--- src/rtl/fq_pkg.sv ---
// Shared types and constants for the instruction fetch queue.
package fq_pkg;

    localparam int          INSN_W       = 32;
    localparam logic [31:0] RESET_PC_DEF = 32'h0000_3000;

    typedef enum logic [1:0] {
        S_FETCH,
        S_WAIT,
        S_DISCARD
    } state_t;

    typedef struct packed {
        logic [INSN_W-1:0] pc;
        logic [INSN_W-1:0] ins;
    } entry_t;

    // Fetch addresses are always word aligned.
    function automatic logic [31:0] word_align(input logic [31:0] a);
        return {a[31:2], 2'b00};
    endfunction

endpackage

--- src/rtl/fetch_queue_if.sv ---
// Fetch-stage bus: redirect input, instruction memory handshake and decode handshake.
interface fetch_queue_if;
    import fq_pkg::*;

    logic              redirect;
    logic [INSN_W-1:0] redirect_pc;
    logic              imem_req;
    logic [INSN_W-1:0] imem_addr;
    logic              imem_gnt;
    logic              imem_rvalid;
    logic [INSN_W-1:0] imem_rdata;
    logic              ins_valid;
    logic [INSN_W-1:0] ins;
    logic [INSN_W-1:0] ins_pc;
    logic              ins_ready;

    modport master (
        input  redirect, redirect_pc,
        output imem_req, imem_addr,
        input  imem_gnt, imem_rvalid, imem_rdata,
        output ins_valid, ins, ins_pc,
        input  ins_ready
    );

    modport slave (
        output redirect, redirect_pc,
        input  imem_req, imem_addr,
        output imem_gnt, imem_rvalid, imem_rdata,
        input  ins_valid, ins, ins_pc,
        output ins_ready
    );

endinterface

--- src/rtl/fq_fifo.sv ---
// DEPTH-entry circular buffer of {pc, ins} with synchronous flush.
module fq_fifo
    import fq_pkg::*;
#(
    parameter int DEPTH = 4
) (
    input  logic                       clk,
    input  logic                       reset,
    input  logic                       flush,
    input  logic                       push,
    input  entry_t                     push_data,
    input  logic                       pop,
    output entry_t                     head,
    output logic [$clog2(DEPTH):0]     count
);
    localparam int AW = $clog2(DEPTH);

    entry_t          mem [DEPTH];
    logic [AW-1:0]   rd_ptr;
    logic [AW-1:0]   wr_ptr;

    assign head = mem[rd_ptr];

    // Pointer/count update; flush wins over push and pop.
    always_ff @(posedge clk or negedge reset) begin
        if (!reset) begin
            rd_ptr <= '0;
            wr_ptr <= '0;
            count  <= '0;
            for (int i = 0; i < DEPTH; i++) mem[i] <= '0;
        end else if (flush) begin
            rd_ptr <= '0;
            wr_ptr <= '0;
            count  <= '0;
        end else begin
            if (push) begin
                mem[wr_ptr] <= push_data;
                wr_ptr      <= wr_ptr + 1'b1;
            end
            if (pop) rd_ptr <= rd_ptr + 1'b1;
            case ({push, pop})
                2'b10:   count <= count + 1'b1;
                2'b01:   count <= count - 1'b1;
                default: count <= count;
            endcase
        end
    end

endmodule

--- src/rtl/fetch_queue.sv ---
// Instruction fetch stage: one outstanding imem request, DEPTH-entry queue to decode,
// redirect flushes and refetches. Define FQ_BYPASS_EN to pass a response straight
// to decode when the queue is empty and decode is ready.
module fetch_queue
    import fq_pkg::*;
#(
    parameter int          DEPTH    = 4,
    parameter logic [31:0] RESET_PC = RESET_PC_DEF
) (
    input  logic               clk,
    input  logic               reset,
    fetch_queue_if.master      bus
);
    localparam int AW = $clog2(DEPTH);
    localparam logic [AW:0] FULL = (AW+1)'(DEPTH);

    state_t       state, state_nxt;
    logic [31:0]  fetch_pc;
    logic [31:0]  req_pc;
    logic         req_q;
    logic [AW:0]  count;
    logic [AW:0]  fill_nxt;
    entry_t       head;
    logic         grant, rsp, push, pop, bypass, nonempty;

    assign grant    = req_q & bus.imem_gnt;
    assign rsp      = (state == S_WAIT) & bus.imem_rvalid;
    assign nonempty = (count != '0);

`ifdef FQ_BYPASS_EN
    assign bypass = rsp & ~bus.redirect & ~nonempty & bus.ins_ready;
`else
    assign bypass = 1'b0;
`endif

    assign push = rsp & ~bus.redirect & ~bypass;
    assign pop  = nonempty & bus.ins_ready & ~bus.redirect;

    fq_fifo #(.DEPTH(DEPTH)) u_fifo (
        .clk       (clk),
        .reset     (reset),
        .flush     (bus.redirect),
        .push      (push),
        .push_data ('{pc: req_pc, ins: bus.imem_rdata}),
        .pop       (pop),
        .head      (head),
        .count     (count)
    );

    assign bus.imem_req  = req_q;
    assign bus.imem_addr = fetch_pc;
    assign bus.ins_valid = nonempty | bypass;
    assign bus.ins       = bypass ? bus.imem_rdata : head.ins;
    assign bus.ins_pc    = bypass ? req_pc         : head.pc;

    // Queue occupancy after this edge; lets imem_req be a registered output.
    always_comb begin
        fill_nxt = count;
        if (bus.redirect)     fill_nxt = '0;
        else if (push & ~pop) fill_nxt = count + 1'b1;
        else if (pop & ~push) fill_nxt = count - 1'b1;
    end

    // Next FSM state; redirect turns a live or just-granted request into a discard.
    always_comb begin
        state_nxt = state;
        case (state)
            S_FETCH:   if (grant) state_nxt = bus.redirect ? S_DISCARD : S_WAIT;
            S_WAIT:    if (bus.imem_rvalid) state_nxt = S_FETCH;
                       else if (bus.redirect) state_nxt = S_DISCARD;
            S_DISCARD: if (bus.imem_rvalid) state_nxt = S_FETCH;
            default:   state_nxt = S_FETCH;
        endcase
    end

    // FSM, fetch PC and registered request line.
    always_ff @(posedge clk or negedge reset) begin
        if (!reset) begin
            state    <= S_FETCH;
            req_q    <= 1'b0;
            fetch_pc <= RESET_PC;
            req_pc   <= RESET_PC;
        end else begin
            state <= state_nxt;
            req_q <= (state_nxt == S_FETCH) && (fill_nxt < FULL);
            if (grant) req_pc <= fetch_pc;
            if (bus.redirect) fetch_pc <= word_align(bus.redirect_pc);
            else if (grant)   fetch_pc <= fetch_pc + 32'd4;
        end
    end

endmodule

--- src/flat_wrapper.sv ---
// flat-port wrapper written by rule: the top's interface ports become plain ports
module fetch_queue_flat import fq_pkg::*;
#(
    parameter int          DEPTH    = 4,
    parameter logic [31:0] RESET_PC = RESET_PC_DEF
)
  (clk, reset, bus_redirect, bus_redirect_pc, bus_imem_req, bus_imem_addr, bus_imem_gnt, bus_imem_rvalid, bus_imem_rdata, bus_ins_valid, bus_ins, bus_ins_pc, bus_ins_ready);
  fetch_queue_if bus_i ();
  input  logic clk;
  input  logic reset;
  input wire logic [$bits(bus_i.redirect)-1:0] bus_redirect;
  input wire logic [$bits(bus_i.redirect_pc)-1:0] bus_redirect_pc;
  output wire logic [$bits(bus_i.imem_req)-1:0] bus_imem_req;
  output wire logic [$bits(bus_i.imem_addr)-1:0] bus_imem_addr;
  input wire logic [$bits(bus_i.imem_gnt)-1:0] bus_imem_gnt;
  input wire logic [$bits(bus_i.imem_rvalid)-1:0] bus_imem_rvalid;
  input wire logic [$bits(bus_i.imem_rdata)-1:0] bus_imem_rdata;
  output wire logic [$bits(bus_i.ins_valid)-1:0] bus_ins_valid;
  output wire logic [$bits(bus_i.ins)-1:0] bus_ins;
  output wire logic [$bits(bus_i.ins_pc)-1:0] bus_ins_pc;
  input wire logic [$bits(bus_i.ins_ready)-1:0] bus_ins_ready;
  assign bus_i.redirect = bus_redirect;
  assign bus_i.redirect_pc = bus_redirect_pc;
  assign bus_imem_req = bus_i.imem_req;
  assign bus_imem_addr = bus_i.imem_addr;
  assign bus_i.imem_gnt = bus_imem_gnt;
  assign bus_i.imem_rvalid = bus_imem_rvalid;
  assign bus_i.imem_rdata = bus_imem_rdata;
  assign bus_ins_valid = bus_i.ins_valid;
  assign bus_ins = bus_i.ins;
  assign bus_ins_pc = bus_i.ins_pc;
  assign bus_i.ins_ready = bus_ins_ready;
  fetch_queue #(.DEPTH(DEPTH), .RESET_PC(RESET_PC)) u_core (.clk(clk), .reset(reset), .bus(bus_i));
endmodule
--- config.mk ---
export PLATFORM = ihp-sg13g2
export DESIGN_NAME = fetch_queue_flat
export DESIGN_NICKNAME = d
export VERILOG_FILES = /design/src/rtl/fq_pkg.sv /design/src/rtl/fetch_queue_if.sv /design/src/rtl/fq_fifo.sv /design/src/rtl/fetch_queue.sv /design/src/flat_wrapper.sv
export SDC_FILE = /design/constraint.sdc
export NUM_CORES = 1
export LEC_CHECK = 0
export BUFFER_PORTS_ARGS = -buffer_cell sg13g2_buf_4
export CAP_MARGIN = 20
export CORE_MARGIN = 35
export CORE_UTILIZATION = 50
export CTS_CLUSTER_SIZE = 8
export DETAILED_ROUTE_END_ITERATION = 10
export PLACE_DENSITY = 0.72
export SLEW_MARGIN = 20
export SYNTH_ARGS = -nofsm -noshare
export SYNTH_HDL_FRONTEND = slang
export SYNTH_HIERARCHICAL = 1
export SYNTH_SLANG_ARGS = --single-unit
export TNS_END_PERCENT = 100
--- constraint.sdc ---
create_clock -name clk -period 3.9 [get_ports clk]
set_clock_uncertainty 0.2 [all_clocks]
set_input_delay 0.78 -clock clk [delete_from_list [all_inputs] [get_ports clk]]
set_output_delay 0.78 -clock clk [all_outputs]
set_load 0.005 [all_outputs]
Yosys cells after proc, flatten, opt, wreduce, memory -nomap -nowiden
Cells that the tools add are included.
{ "totals": {"regBits": 330, "wordCells": 73} }
{ "classes": {"eq_ne": 4, "add_sub_neg": 5, "magnitude_cmp": 4, "muxes": 23, "bitwise_logic": 12, "reduce_logical": 10} }
{ "ops": {"columns": ["op", "count"], "rows": [
  ["bitwise mux 256 bit", 1],
  ["two-way mux 64 bit", 3],
  ["binary-select mux 64 bit (select 2 bit)", 1],
  ["demux 64 bit (select 2 bit)", 1],
  ["two-way mux 32 bit", 2],
  ["adder 32 x 3 -> 32 bit (second input constant)", 1],
  ["two-way mux 2 bit", 9],
  ["two-way mux 3 bit", 4],
  ["AND 1 bit", 7],
  ["greater-or-equal comparator 3 bit (second input constant)", 2],
  ["inverter 2 -> 3 bit", 2],
  ["case mux 2 bit (3 select lines)", 1],
  ["case mux 3 bit (2 select lines)", 1],
  ["nonzero test 2 bit", 3],
  ["nonzero test 3 bit", 2],
  ["adder 2 x 1 -> 2 bit (second input constant)", 2],
  ["equality test 2 x 1 -> 1 bit (second input constant)", 2],
  ["equality test 2 bit (second input constant)", 2],
  ["logical NOT 2 bit", 2],
  ["adder 3 x 1 -> 3 bit (second input constant)", 1],
  ["< comparator 3 x 1 -> 1 bit (second input constant)", 1],
  ["< comparator 3 bit (second input constant)", 1],
  ["inverter 1 bit", 3],
  ["subtractor 3 x 1 -> 3 bit (second input constant)", 1],
  ["other kinds (2)", 3]
]} }

Longest topological paths before layout
Gate-level depths: netlist (run 1).
{ "depth": {"word_depth": 10, "depth_mapped": 9} }

Cells and area by module
The synthesis (run 1) kept the hierarchy.
{ "modules_own_cells": {"columns": ["module", "area_per_inst_um2", "seq_area_each_um2", "n_inst", "cells_per_inst"], "rows": [
  ["fq_fifo", 21700.2, 12884.1, 1, 660],
  ["fetch_queue", 5439.6, 3086.3, 1, 286]
]} }

Worst setup path after synthesis (run 1)
No wires, ideal clock.
{ "synth_timing": {"kind": "input to register", "from": "input bus_redirect", "to": "register u_core/u_fifo/mem[100] (netlist name)", "n_path_buf": 5, "arrival_time_ps": 1814, "cell_stages": 9, "t_required_ps": 3578, "path_slack_ps": 1765, "cell_sequence": "buf_1 > buf_1 > nor2_1 > buf_4 > nand2b_2 > nor3_2 > buf_8 > buf_16 > mux2_1"} }
{ "synth_between": {"elab_chain_cells": 3} }
{ "synth_lines": {"columns": ["element", "line_no", "text"], "rows": [
  ["start: declaration", "flat_wrapper.sv:11", "input wire logic [$bits(bus_i.redirect)-1:0] bus_redirect;"],
  ["inverter 1 bit (no line)", null, null],
  ["AND 1 bit", "fetch_queue.sv:36", "assign push = rsp & ~bus.redirect & ~bypass;"],
  ["net u_core.push", "fetch_queue.sv:24", "logic grant, rsp, push, pop, bypass, nonempty;"],
  ["AND reduction 2 bit (no line)", null, null],
  ["end signal: indexed assignment", "fq_fifo.sv:37", "mem[wr_ptr] <= push_data;"],
  ["end: declaration", "fq_fifo.sv:18", "entry_t mem [DEPTH];"]
]} }
The timed path passes the listed nets, and every way through them passes these cells.
A chain may end at the register's enable or synchronous reset.

Worst setup path after layout (run 1)
{ "layout_timing": {"from": "register u_core.u_fifo.rd_ptr[0]", "to": "output bus_ins[24]"} }
{ "layout_between": {"elab_chain_cells": 4} }
{ "layout_lines": {"columns": ["element", "line_no", "text"], "rows": [
  ["start: declaration", "fq_fifo.sv:19", "logic [AW-1:0] rd_ptr;"],
  ["start signal: assignment", "fq_fifo.sv:40", "if (pop) rd_ptr <= rd_ptr + 1'b1;"],
  ["inverter 2 -> 3 bit (implied by the code)", "fq_fifo.sv:22", "assign head = mem[rd_ptr];"],
  ["binary-select mux 64 bit (select 2 bit)", "fq_fifo.sv:22", null],
  ["two-way mux 64 bit (implied by the code) (2 in series)", "fq_fifo.sv:22", null],
  ["end: declaration", "flat_wrapper.sv:19", "output wire logic [$bits(bus_i.ins)-1:0] bus_ins;"]
]} }
Every way passes these cells. The select of a mux whose other input is x is not followed.

==> summary.md, run 1 <==
| Metric | Value |
|---|---|
| Outcome | finished, final reports clean |
| Top cells by instance count after synthesis | 326 x sg13g2_dfrbpq_1, 283 x sg13g2_mux2_1, 64 x sg13g2_mux4_1 |
| Number of storage elements in the synthesis netlist | 326 |
| Req. time, crit path | 2920 ps |
| Pins over their fanout limit | 0 |
| Total power after layout | 9.60 mW |
| Number of warning messages in the yosys log | 5 |
| Number of hold buffers added after CTS | 0 |
| Fraction of the cycle the final worst path needs | 72.3% |
| RD Place Congestion | 0.544 |
| Count of mapped cells out of synthesis | 946 |
| Global-route wire length before repair | 71.5 mm |
| Hold slack final | 89.0 ps |
| Capturing element type of the critical path | output pin |
| Fraction of synthesized cell area taken by the top area cell type | 58.8% |
| GRT Overall Usage | 6.60% |
| Number of failing hold endpoints at the final stage | 0 |
| Number of buffers inserted by port buffering | 163 |
| # rows | 60 |
| Dominant register cell in the synthesized netlist | sg13g2_dfrbpq_1 |
| Post-Place Cell Area | 0.0291 mm2 |
| Total number of clock tree sinks | 326 |
| Clock insertion delay at the later pin of the skew report | 320 ps |
| Distinct cell type count after synthesis | 32 |
| Average footprint of a synthesized cell | 28.7 um2 |
| Transition at the pin with the smallest max-transition slack | 419 ps |
| Library cell with the highest instance count after synthesis | sg13g2_dfrbpq_1 |
| Placed insts | 1196 |
| Minimum period implied by the final worst setup slack | 2820 ps |
| Setup repair after global routing missed its margin | no |
| Number of search-and-repair iterations in the first detailed-routing pass | 4 |
| Total clock buffers created by CTS | 50 |
| Root Buffer | sg13g2_buf_8 |
| Library cell occupying the most area in the post-synthesis netlist | sg13g2_dfrbpq_1 |
| Post-CTS setup buffer count | 0 |
| Total gr overflow | 0 |
| Vias after detailed routing | 8381 |
| Number of instances resized during post-cts repair | 0 |
| Starting DRC count in detailed routing | 307 |
| Routed wire length | 47.8 mm |
| Vertical die dimension | 303 um |
| Area added between synthesis and finish | 16.0% |
| Total die area | 0.0918 mm2 |
| Worst vdd rail ir drop | 0.00418 V |
| Antenna diodes | 0 |
| Area of all placed cells without fillers | 0.0315 mm2 |
| Number of global-route vias before repair | 9396 |
| # Taps | 0 |
| Clock tree from TritonCTS | built |
| DRT antenna net count | 0 |
| Final setup violation count | 0 |
| Horizontal extent of the die | 303 um |
| Wire length per cell after detailed routing | 38.1 um |
| Count of pins over their slew limit | 0 |
| Clock slew at reported path FFs | 30 ps |
| Tightest slew margin relative to the limit | 83.3% |
| Detailed-route vias per instance | 6.68 |
| Core utilization of the finished layout | 59.6% |
| Share of the yosys chip area belonging to registers | 58.8% |
| Setup TNS Final | 0 ps |
| Cell area after synthesis | 0.0271 mm2 |
| Number of max-cap violations | 0 |
| Largest driver fanout on the critical path | 8 |
| Remaining routing DRC violations | 0 |
| Most area-consuming cells after synthesis | sg13g2_dfrbpq_1 59%, sg13g2_mux2_1 19%, sg13g2_mux4_1 9.0%, sg13g2_buf_16 4.0%, sg13g2_o21ai_1 1.2% |
| Core area | 0.0528 mm2 |
| Depth of the CTS H-tree | 3 |
| Final-stage net count | 1318 |
| Pwr/cell area | 305 mW/mm2 |
| Static leakage | 1590 nW |
| Crit Path Class | reg -> out |
| Number of antenna violations at the first check in global routing | 0 |
| Starting utilization of the core area | 51.4% |
| Maximum number of pins on one net before global-route repair | 9 |
| Count of boundary I/O pins | 168 |
| Placement-stage worst setup slack | 912 ps |
| Ratio of cells with drive above 1 in the final layout | 18.8% |
| Least setup slack across all paths after layout | 1080 ps |
| Maximum operating frequency | 355 MHz |
| HPWL reported at the end of detailed placement | 36.5 mm |
| Worst Setup Start Kind | flop |
| Min-Delay Path Class | reg -> reg |
| Non-filler instance count after layout | 1254 |
| Critical path arrival | 1840 ps |
| Maximum buffer depth of the clock tree | 3 |
## layout make-up
class | instances | area [um2]
clock buffer | 57 | 2390
inverter | 14 | 76.2
tie | 10 | 72.6
fill | 2406 | 21300
sequential | 326 | 16000
multi-input combinational | 545 | 9590
timing repair buffer | 301 | 3380
clock inverter | 1 | 7.26
## final timing paths
check / start / to / slack, ps / cells past startpoint
hold / removal: u_core/state[1] / u_core/state[0] / 90 / 1
setup reg to reg: u_core/state[1] / u_core/u_fifo/mem[209] / 1530 / 9
hold reg to reg: u_core/state[1] / u_core/state[0] / 90 / 1
max in group asynchronous: reset / u_core/u_fifo/mem[152] / 2070 / 5
setup / recovery: u_core/u_fifo/rd_ptr[0] / bus_ins[24] / 1080 / 4
min in group asynchronous: reset / u_core/u_fifo/mem[118] / 480 / 1
## where the power goes
group / internal (mW) / total, mW / switching [mW]
clock: 1.95 / 2.92 / 0.973
combinational: 0.840 / 1.26 / 0.419
sequential: 5.17 / 5.42 / 0.246
## cells by family (layout without fill, tap and decap cells)
logic type	count (synthesis)	in the layout	synth area share [%]
AO/OA/AOI/OAI	42	42	1.48
XOR/XNOR	35	35	1.87
buffers and inverters	74	373	5.80
flip-flops	326	326	58.8
multiplexers	348	348	28.0
other	1	10	0.0267
AND/OR/NAND/NOR	120	120	4.00
## cell usage in the layout, fill, tap and decap left out, types with 9 or more instances in the layout
cell type and n:
sg13g2_and2_1 9, sg13g2_buf_1 130, sg13g2_buf_16 48, sg13g2_buf_4 163, sg13g2_buf_8 9, sg13g2_dfrbpq_1 326, sg13g2_inv_1 14, sg13g2_mux2_1 283
sg13g2_mux4_1 64, sg13g2_nand2_1 40, sg13g2_nand3_1 10, sg13g2_nand4_1 17, sg13g2_nor2_1 16, sg13g2_o21ai_1 36, sg13g2_tielo 10, sg13g2_xnor2_1 14
sg13g2_xor2_1 21
## layer usage
layer / vias to the layer above / wire [um] / track usage, %
Metal2: 3926 / 24300 / 15.0
Metal1: 4400 / - / -
Metal5: - / 0 / 0
Metal3: 55 / 23200 / 11.7
Metal4: 0 / 218 / 0
## flip-flops by register name (all words and copies together), names as in the netlist
signal / flops
u_core/req_pc: 30
u_core/bus.imem_addr: 30
u_core/u_fifo/rd_ptr: 2
u_core/u_fifo/wr_ptr: 2
u_core/u_fifo/count: 3
u_core/u_fifo/mem: 256
u_core/state: 2
u_core/bus.imem_req: 1
## worst max-delay path, stage by stage, from the launching register on
cell and delay, ps:
sg13g2_dfrbpq_1 350, sg13g2_buf_1 320, sg13g2_buf_1 400, sg13g2_mux4_1 350, sg13g2_buf_4 90
Power figures use the tool's default switching activity.
==> inputs of run 2 (changes only) <==
==> constraint.sdc (replaced) <==
create_clock -name clk -period 2.6 [get_ports clk]
set_clock_uncertainty 0.2 [all_clocks]
set_input_delay 0.52 -clock clk [delete_from_list [all_inputs] [get_ports clk]]
set_output_delay 0.52 -clock clk [all_outputs]
set_load 0.005 [all_outputs]
==> summary.md, run 2 (synthesized netlist as in run 1, its figures left out) <==
| Metric | Value |
|---|---|
| Vias after detailed routing | 8402 |
| Worst Setup Start Kind | flop |
| Tightest slew margin relative to the limit | 83.8% |
| Ratio of cells with drive above 1 in the final layout | 20.3% |
| Largest driver fanout on the critical path | 7 |
| Total gr overflow | 0 |
| Static leakage | 1580 nW |
| Outcome | finished, final reports clean |
| Total die area | 0.0918 mm2 |
| Global-route wire length before repair | 73.4 mm |
| Pwr/cell area | 453 mW/mm2 |
| Pins over their fanout limit | 0 |
| Routed wire length | 48.5 mm |
| RD Place Congestion | 0.542 |
| Wire length per cell after detailed routing | 38.3 um |
| Final-stage net count | 1332 |
| Total number of clock tree sinks | 326 |
| Transition at the pin with the smallest max-transition slack | 407 ps |
| Remaining routing DRC violations | 0 |
| Worst-case hold path end point | u_core/state[0] |
| Start of the worst register-to-register path | u_core/state[1] |
| Critical path arrival | 1510 ps |
| Highest metal layer with signal wires | Metal4 |
| Number of buffers inserted by port buffering | 163 |
| Core area | 0.0528 mm2 |
| Worst reg-to-reg path cell count | 8 |
| Number of global-route vias before repair | 9529 |
| Setup repair after global routing missed its margin | no |
| Clock slew at reported path FFs | 30 ps |
| Number of search-and-repair iterations in the first detailed-routing pass | 4 |
| Register-to-register setup slack | 730 ps |
| Maximum operating frequency | 448 MHz |
| Number of hold buffers added after CTS | 0 |
| Final setup violation count | 0 |
| Fill count | 2412 |
| Sum of Metal3 wire segment lengths after detailed routing | 23.5 mm |
| Maximum number of pins on one net before global-route repair | 9 |
| RR Endpoint | u_core/u_fifo/mem[12] |
| Antenna diodes | 0 |
| Worst vdd rail ir drop | 0.00447 V |
| Area added between synthesis and finish | 17.1% |
| Detailed-route vias per instance | 6.63 |
| Number of max-cap violations | 0 |
| Min-Delay Path Class | reg -> reg |
| DRT antenna net count | 0 |
| Post-route Metal2 wirelength | 24.8 mm |
| Number of failing hold endpoints at the final stage | 0 |
| Fraction of the cycle the final worst path needs | 85.9% |
| Total power after layout | 14.4 mW |
| Clock insertion delay at the later pin of the skew report | 310 ps |
| Area of all sequential standard cells | 0.0160 mm2 |
| # rows | 60 |
| # Taps | 0 |
| Crit Path Class | reg -> out |
| Depth of the CTS H-tree | 3 |
| Starting utilization of the core area | 51.4% |
| Setup TNS Final | 0 ps |
| HP Start | u_core/state[1] |
| Req. time, crit path | 1880 ps |
| Largest reg by FF count | u_core/u_fifo/mem |
| Vertical die dimension | 303 um |
| Capturing element type of the critical path | output pin |
| Number of instances resized during post-cts repair | 0 |
| Leading cell types in the layout, fill and taps excluded | 326 x sg13g2_dfrbpq_1, 283 x sg13g2_mux2_1, 165 x sg13g2_buf_4, 123 x sg13g2_buf_1, 64 x sg13g2_mux4_1 |
| Clock tree from TritonCTS | built |
| Total clock buffers created by CTS | 50 |
| Count of boundary I/O pins | 168 |
| Number of antenna violations at the first check in global routing | 0 |
| Flip-flop count of the largest register, all copies and words added | 256 |
| Maximum buffer depth of the clock tree | 3 |
| Starting DRC count in detailed routing | 346 |
| Area of combinational cells with multiple inputs | 0.00959 mm2 |
| Post-CTS setup buffer count | 0 |
| Count of pins over their slew limit | 0 |
| Horizontal extent of the die | 303 um |
| GRT Overall Usage | 6.78% |
| HPWL reported at the end of detailed placement | 37.3 mm |
| Commonest non-fill, non-tap cell in the layout | sg13g2_dfrbpq_1 |
| Minimum period implied by the final worst setup slack | 2230 ps |
| Worst hold stages | 1 |
| Root Buffer | sg13g2_buf_8 |
| Sum of Metal4 wire segment lengths after detailed routing | 231 um |
[run 2: cell types whose count changed in the layout (fill, tap and decap cells not counted)]
cell          previous run  this run
sg13g2_buf_1           130       123
sg13g2_buf_2             8        18
sg13g2_buf_4           163       165
sg13g2_buf_8             9        18
[run 2: final cells by class]
class                      instances  area share (%)
sequential                       326            50.3
multi-input combinational        545            30.2
timing repair buffer             315            11.5
clock buffer                      57            7.52
inverter                          14           0.240
tie                               10           0.228
clock inverter                     1          0.0228
[run 2: metal layers]
layer | track usage (%) | up-vias
Metal1 | - | 4432
Metal2 | 15.5 | 3929
Metal3 | 11.9 | 41
Metal4 | 0.0362 | 0
Metal5 | 0 | -
[run 2: worst max-delay path by stage]
stage | slack, ps | end | start | cells past startpoint
CTS | 320 | bus_ins_pc[21] | u_core/u_fifo/rd_ptr[0] | 3
global route | 260 | bus_ins_pc[24] | u_core/u_fifo/rd_ptr[0] | 3
detailed placement | 370 | u_core/u_fifo/mem[10] | bus_imem_rvalid | 8
global placement | 400 | u_core/u_fifo/mem[61] | bus_imem_rvalid | 8
finish | 370 | bus_ins_pc[21] | u_core/u_fifo/rd_ptr[0] | 3
floorplan | 720 | u_core/u_fifo/mem[100] | bus_redirect | 9
[run 2: power breakdown]
| group | total [mW] | internal, mW | switching [mW] |
|---|---|---|---|
| Sequential | 8.13 | 7.76 | 0.372 |
| Clock | 4.37 | 2.92 | 1.45 |
| Combinational | 1.90 | 1.27 | 0.625 |
[run 2: per-stage QoR]
| stage | hold WS (ps) | cell area (um2) | worst slack, ps | utilization (%) | instances |
|---|---|---|---|---|---|
| global route | 116 | 31800 | 257 | 60.2 | 1268 |
| finish | 101 | 31800 | 367 | 60.2 | 1268 |
| CTS | 100 | 31800 | 318 | 60.2 | 1268 |
| floorplan | 57.8 | 27200 | 725 | - | 955 |
| global placement | 75.5 | 29400 | 397 | 55.6 | 1210 |
| detailed placement | 92.0 | 29400 | 374 | 55.6 | 1210 |
[run 2: critical path, cell delays in order (launching register included)]
cell	delay [ps]
sg13g2_dfrbpq_1	400
sg13g2_buf_1	360
sg13g2_mux4_1	340
sg13g2_buf_4	100
==> inputs of run 3 (changes only) <==
--- a/config.mk
+++ b/config.mk
@@ -8,10 +8,10 @@
 export BUFFER_PORTS_ARGS = -buffer_cell sg13g2_buf_4
 export CAP_MARGIN = 20
 export CORE_MARGIN = 35
-export CORE_UTILIZATION = 50
+export CORE_UTILIZATION = 58
 export CTS_CLUSTER_SIZE = 8
 export DETAILED_ROUTE_END_ITERATION = 10
-export PLACE_DENSITY = 0.72
+export PLACE_DENSITY = 0.82
 export SLEW_MARGIN = 20
 export SYNTH_ARGS = -nofsm -noshare
 export SYNTH_HDL_FRONTEND = slang
==> summary.md, run 3 (synthesized netlist as in run 1, its figures left out) <==
| Metric | Value |
|---|---|
| Total number of clock tree sinks | 326 |
| Internal power | 11.9 mW |
| Number of max-cap violations | 0 |
| Core area | 0.0457 mm2 |
| Setup repair after global routing missed its margin | no |
| Number of failing hold endpoints at the final stage | 0 |
| Starting DRC count in detailed routing | 365 |
| # Taps | 0 |
| Depth of the CTS H-tree | 3 |
| Clock slew at reported path FFs | 30 ps |
| Switching fraction of total power | 17.1% |
| Pins over their fanout limit | 0 |
| DRT antenna net count | 0 |
| Total clock buffers created by CTS | 50 |
| Share of total power in the clock network | 30.3% |
| Number of global-route vias before repair | 9597 |
| Count of boundary I/O pins | 168 |
| Min-Delay Path Class | reg -> reg |
| Maximum number of pins on one net before global-route repair | 9 |
| Number of hold buffers added after CTS | 0 |
| Number of instances resized during post-cts repair | 0 |
| Req. time, crit path | 1880 ps |
| Clock insertion delay at the later pin of the skew report | 320 ps |
| Post-CTS setup buffer count | 0 |
| Vias after detailed routing | 8650 |
| Fraction of the cycle the final worst path needs | 87.5% |
| Core utilization of the finished layout | 69.2% |
| Wire length per cell after detailed routing | 38.4 um |
| Largest reg by FF count | u_core/u_fifo/mem |
| Area of all sequential standard cells | 0.0160 mm2 |
| Static leakage | 1150 nW |
| Number of antenna violations at the first check in global routing | 0 |
| Number of buffers inserted by port buffering | 163 |
| Count of pins over their slew limit | 0 |
| Area of combinational cells with multiple inputs | 0.00959 mm2 |
| Vertical die dimension | 286 um |
| Root Buffer | sg13g2_buf_8 |
| Crit Path Class | reg -> out |
| Number of search-and-repair iterations in the first detailed-routing pass | 4 |
| Transition at the pin with the smallest max-transition slack | 441 ps |
| Total die area | 0.0820 mm2 |
| Maximum operating frequency | 439 MHz |
| Maximum buffer depth of the clock tree | 3 |
| Final-stage net count | 1334 |
| HPWL reported at the end of detailed placement | 36.9 mm |
| RD Place Congestion | 0.553 |
| Global-route wire length before repair | 73.4 mm |
| Pwr/cell area | 455 mW/mm2 |
| Flip-flop count of the largest register, all copies and words added | 256 |
| Capturing element type of the critical path | output pin |
| Placed insts | 1212 |
| Antenna diodes | 0 |
| Portion of total power attributed to combinational logic | 13.3% |
| Routed wire length | 48.8 mm |
| Least setup slack across all paths after layout | 324 ps |
| Clock tree from TritonCTS | built |
| Placement-stage worst setup slack | 385 ps |
| Non-filler instance count after layout | 1270 |
| Critical path arrival | 1560 ps |
| # rows | 56 |
| Horizontal extent of the die | 286 um |
| Worst Setup Start Kind | flop |
| Worst vdd rail ir drop | 0.00368 V |
| Detailed-route vias per instance | 6.81 |
| Final setup violation count | 0 |
| GRT Overall Usage | 7.68% |
| Net switching power figure | 2.46 mW |
| Remaining routing DRC violations | 0 |
| Tightest slew margin relative to the limit | 82.4% |
| Starting utilization of the core area | 59.4% |
| Outcome | finished, final reports clean |
| Setup TNS Final | 0 ps |
| Fill count | 1813 |
| Total gr overflow | 0 |
| Hold slack final | 92.0 ps |
| Area added between synthesis and finish | 16.6% |
| Fraction of power consumed by sequential logic | 56.4% |
| Leading cell types in the layout, fill and taps excluded | 326 x sg13g2_dfrbpq_1, 283 x sg13g2_mux2_1, 163 x sg13g2_buf_4, 134 x sg13g2_buf_1, 64 x sg13g2_mux4_1 |
| Minimum period implied by the final worst setup slack | 2280 ps |
| Largest driver fanout on the critical path | 8 |
| Ratio of cells with drive above 1 in the final layout | 19.5% |
| Commonest non-fill, non-tap cell in the layout | sg13g2_dfrbpq_1 |
## run 3: cell count changes in the layout (fill, tap and decap cells not counted)
cell          delta
sg13g2_buf_4     -2
sg13g2_buf_8     -7
sg13g2_buf_1    +11
## run 3: layout make-up
type                            count  share of cell area, %
Timing Repair Buffer              317                   11.2
Multi-Input combinational cell    545                   30.3
Clock inverter                      1                 0.0229
Tie cell                           10                  0.229
Sequential cell                   326                   50.5
Clock buffer                       57                   7.55
Inverter                           14                  0.241
## run 3: per-stage QoR
stage          area, um2  power [mW]
2_1_floorplan      27200        9.04
3_3_place_gp       29300        10.1
3_5_place_dp       29300        10.1
4_1_cts            31700        14.5
5_1_grt            31700        14.8
6_report           31700        14.4
## run 3: final timing paths
check | from | to | slack (ps) | depth (start not counted)
setup reg to reg | u_core/bus.imem_addr[5] | u_core/bus.imem_addr[12] | 690 | 6
hold reg to reg | u_core/state[1] | u_core/state[0] | 90 | 1
setup / recovery | u_core/u_fifo/rd_ptr[0] | bus_ins_pc[11] | 320 | 4
hold / removal | u_core/state[1] | u_core/state[0] | 90 | 1
min in group asynchronous | reset | u_core/u_fifo/mem[222] | 240 | 1
max in group asynchronous | reset | u_core/u_fifo/mem[19] | 1200 | 4
## run 3: per-layer routing
| metal | routed length, um | vias to the layer above | part of all wire (%) | track usage (%) |
|---|---|---|---|---|
| Metal1 | - | 4434 | - | - |
| Metal2 | 25600 | 4150 | 52 | 18.1 |
| Metal3 | 22900 | 66 | 47 | 13.0 |
| Metal4 | 335 | 0 | 0.69 | 0.104 |
| Metal5 | 0 | - | 0 | 0 |
## run 3: critical path, cell delays in order, from the launching register on
cell,delay (ps)
sg13g2_dfrbpq_1,290
sg13g2_buf_2,260
sg13g2_buf_1,270
sg13g2_mux4_1,320
sg13g2_buf_4,100
## run 3: power groups by stage
stage | clock network [mW] | logic (mW) | registers [mW]
final | 4.37 | 1.91 | 8.13
after global routing | 4.55 | 2.08 | 8.20
after CTS | 4.39 | 1.97 | 8.14
after detailed placement | 0 | 1.95 | 8.19
after global placement | 0 | 1.92 | 8.16
after floorplan | 0 | 1.00 | 8.04
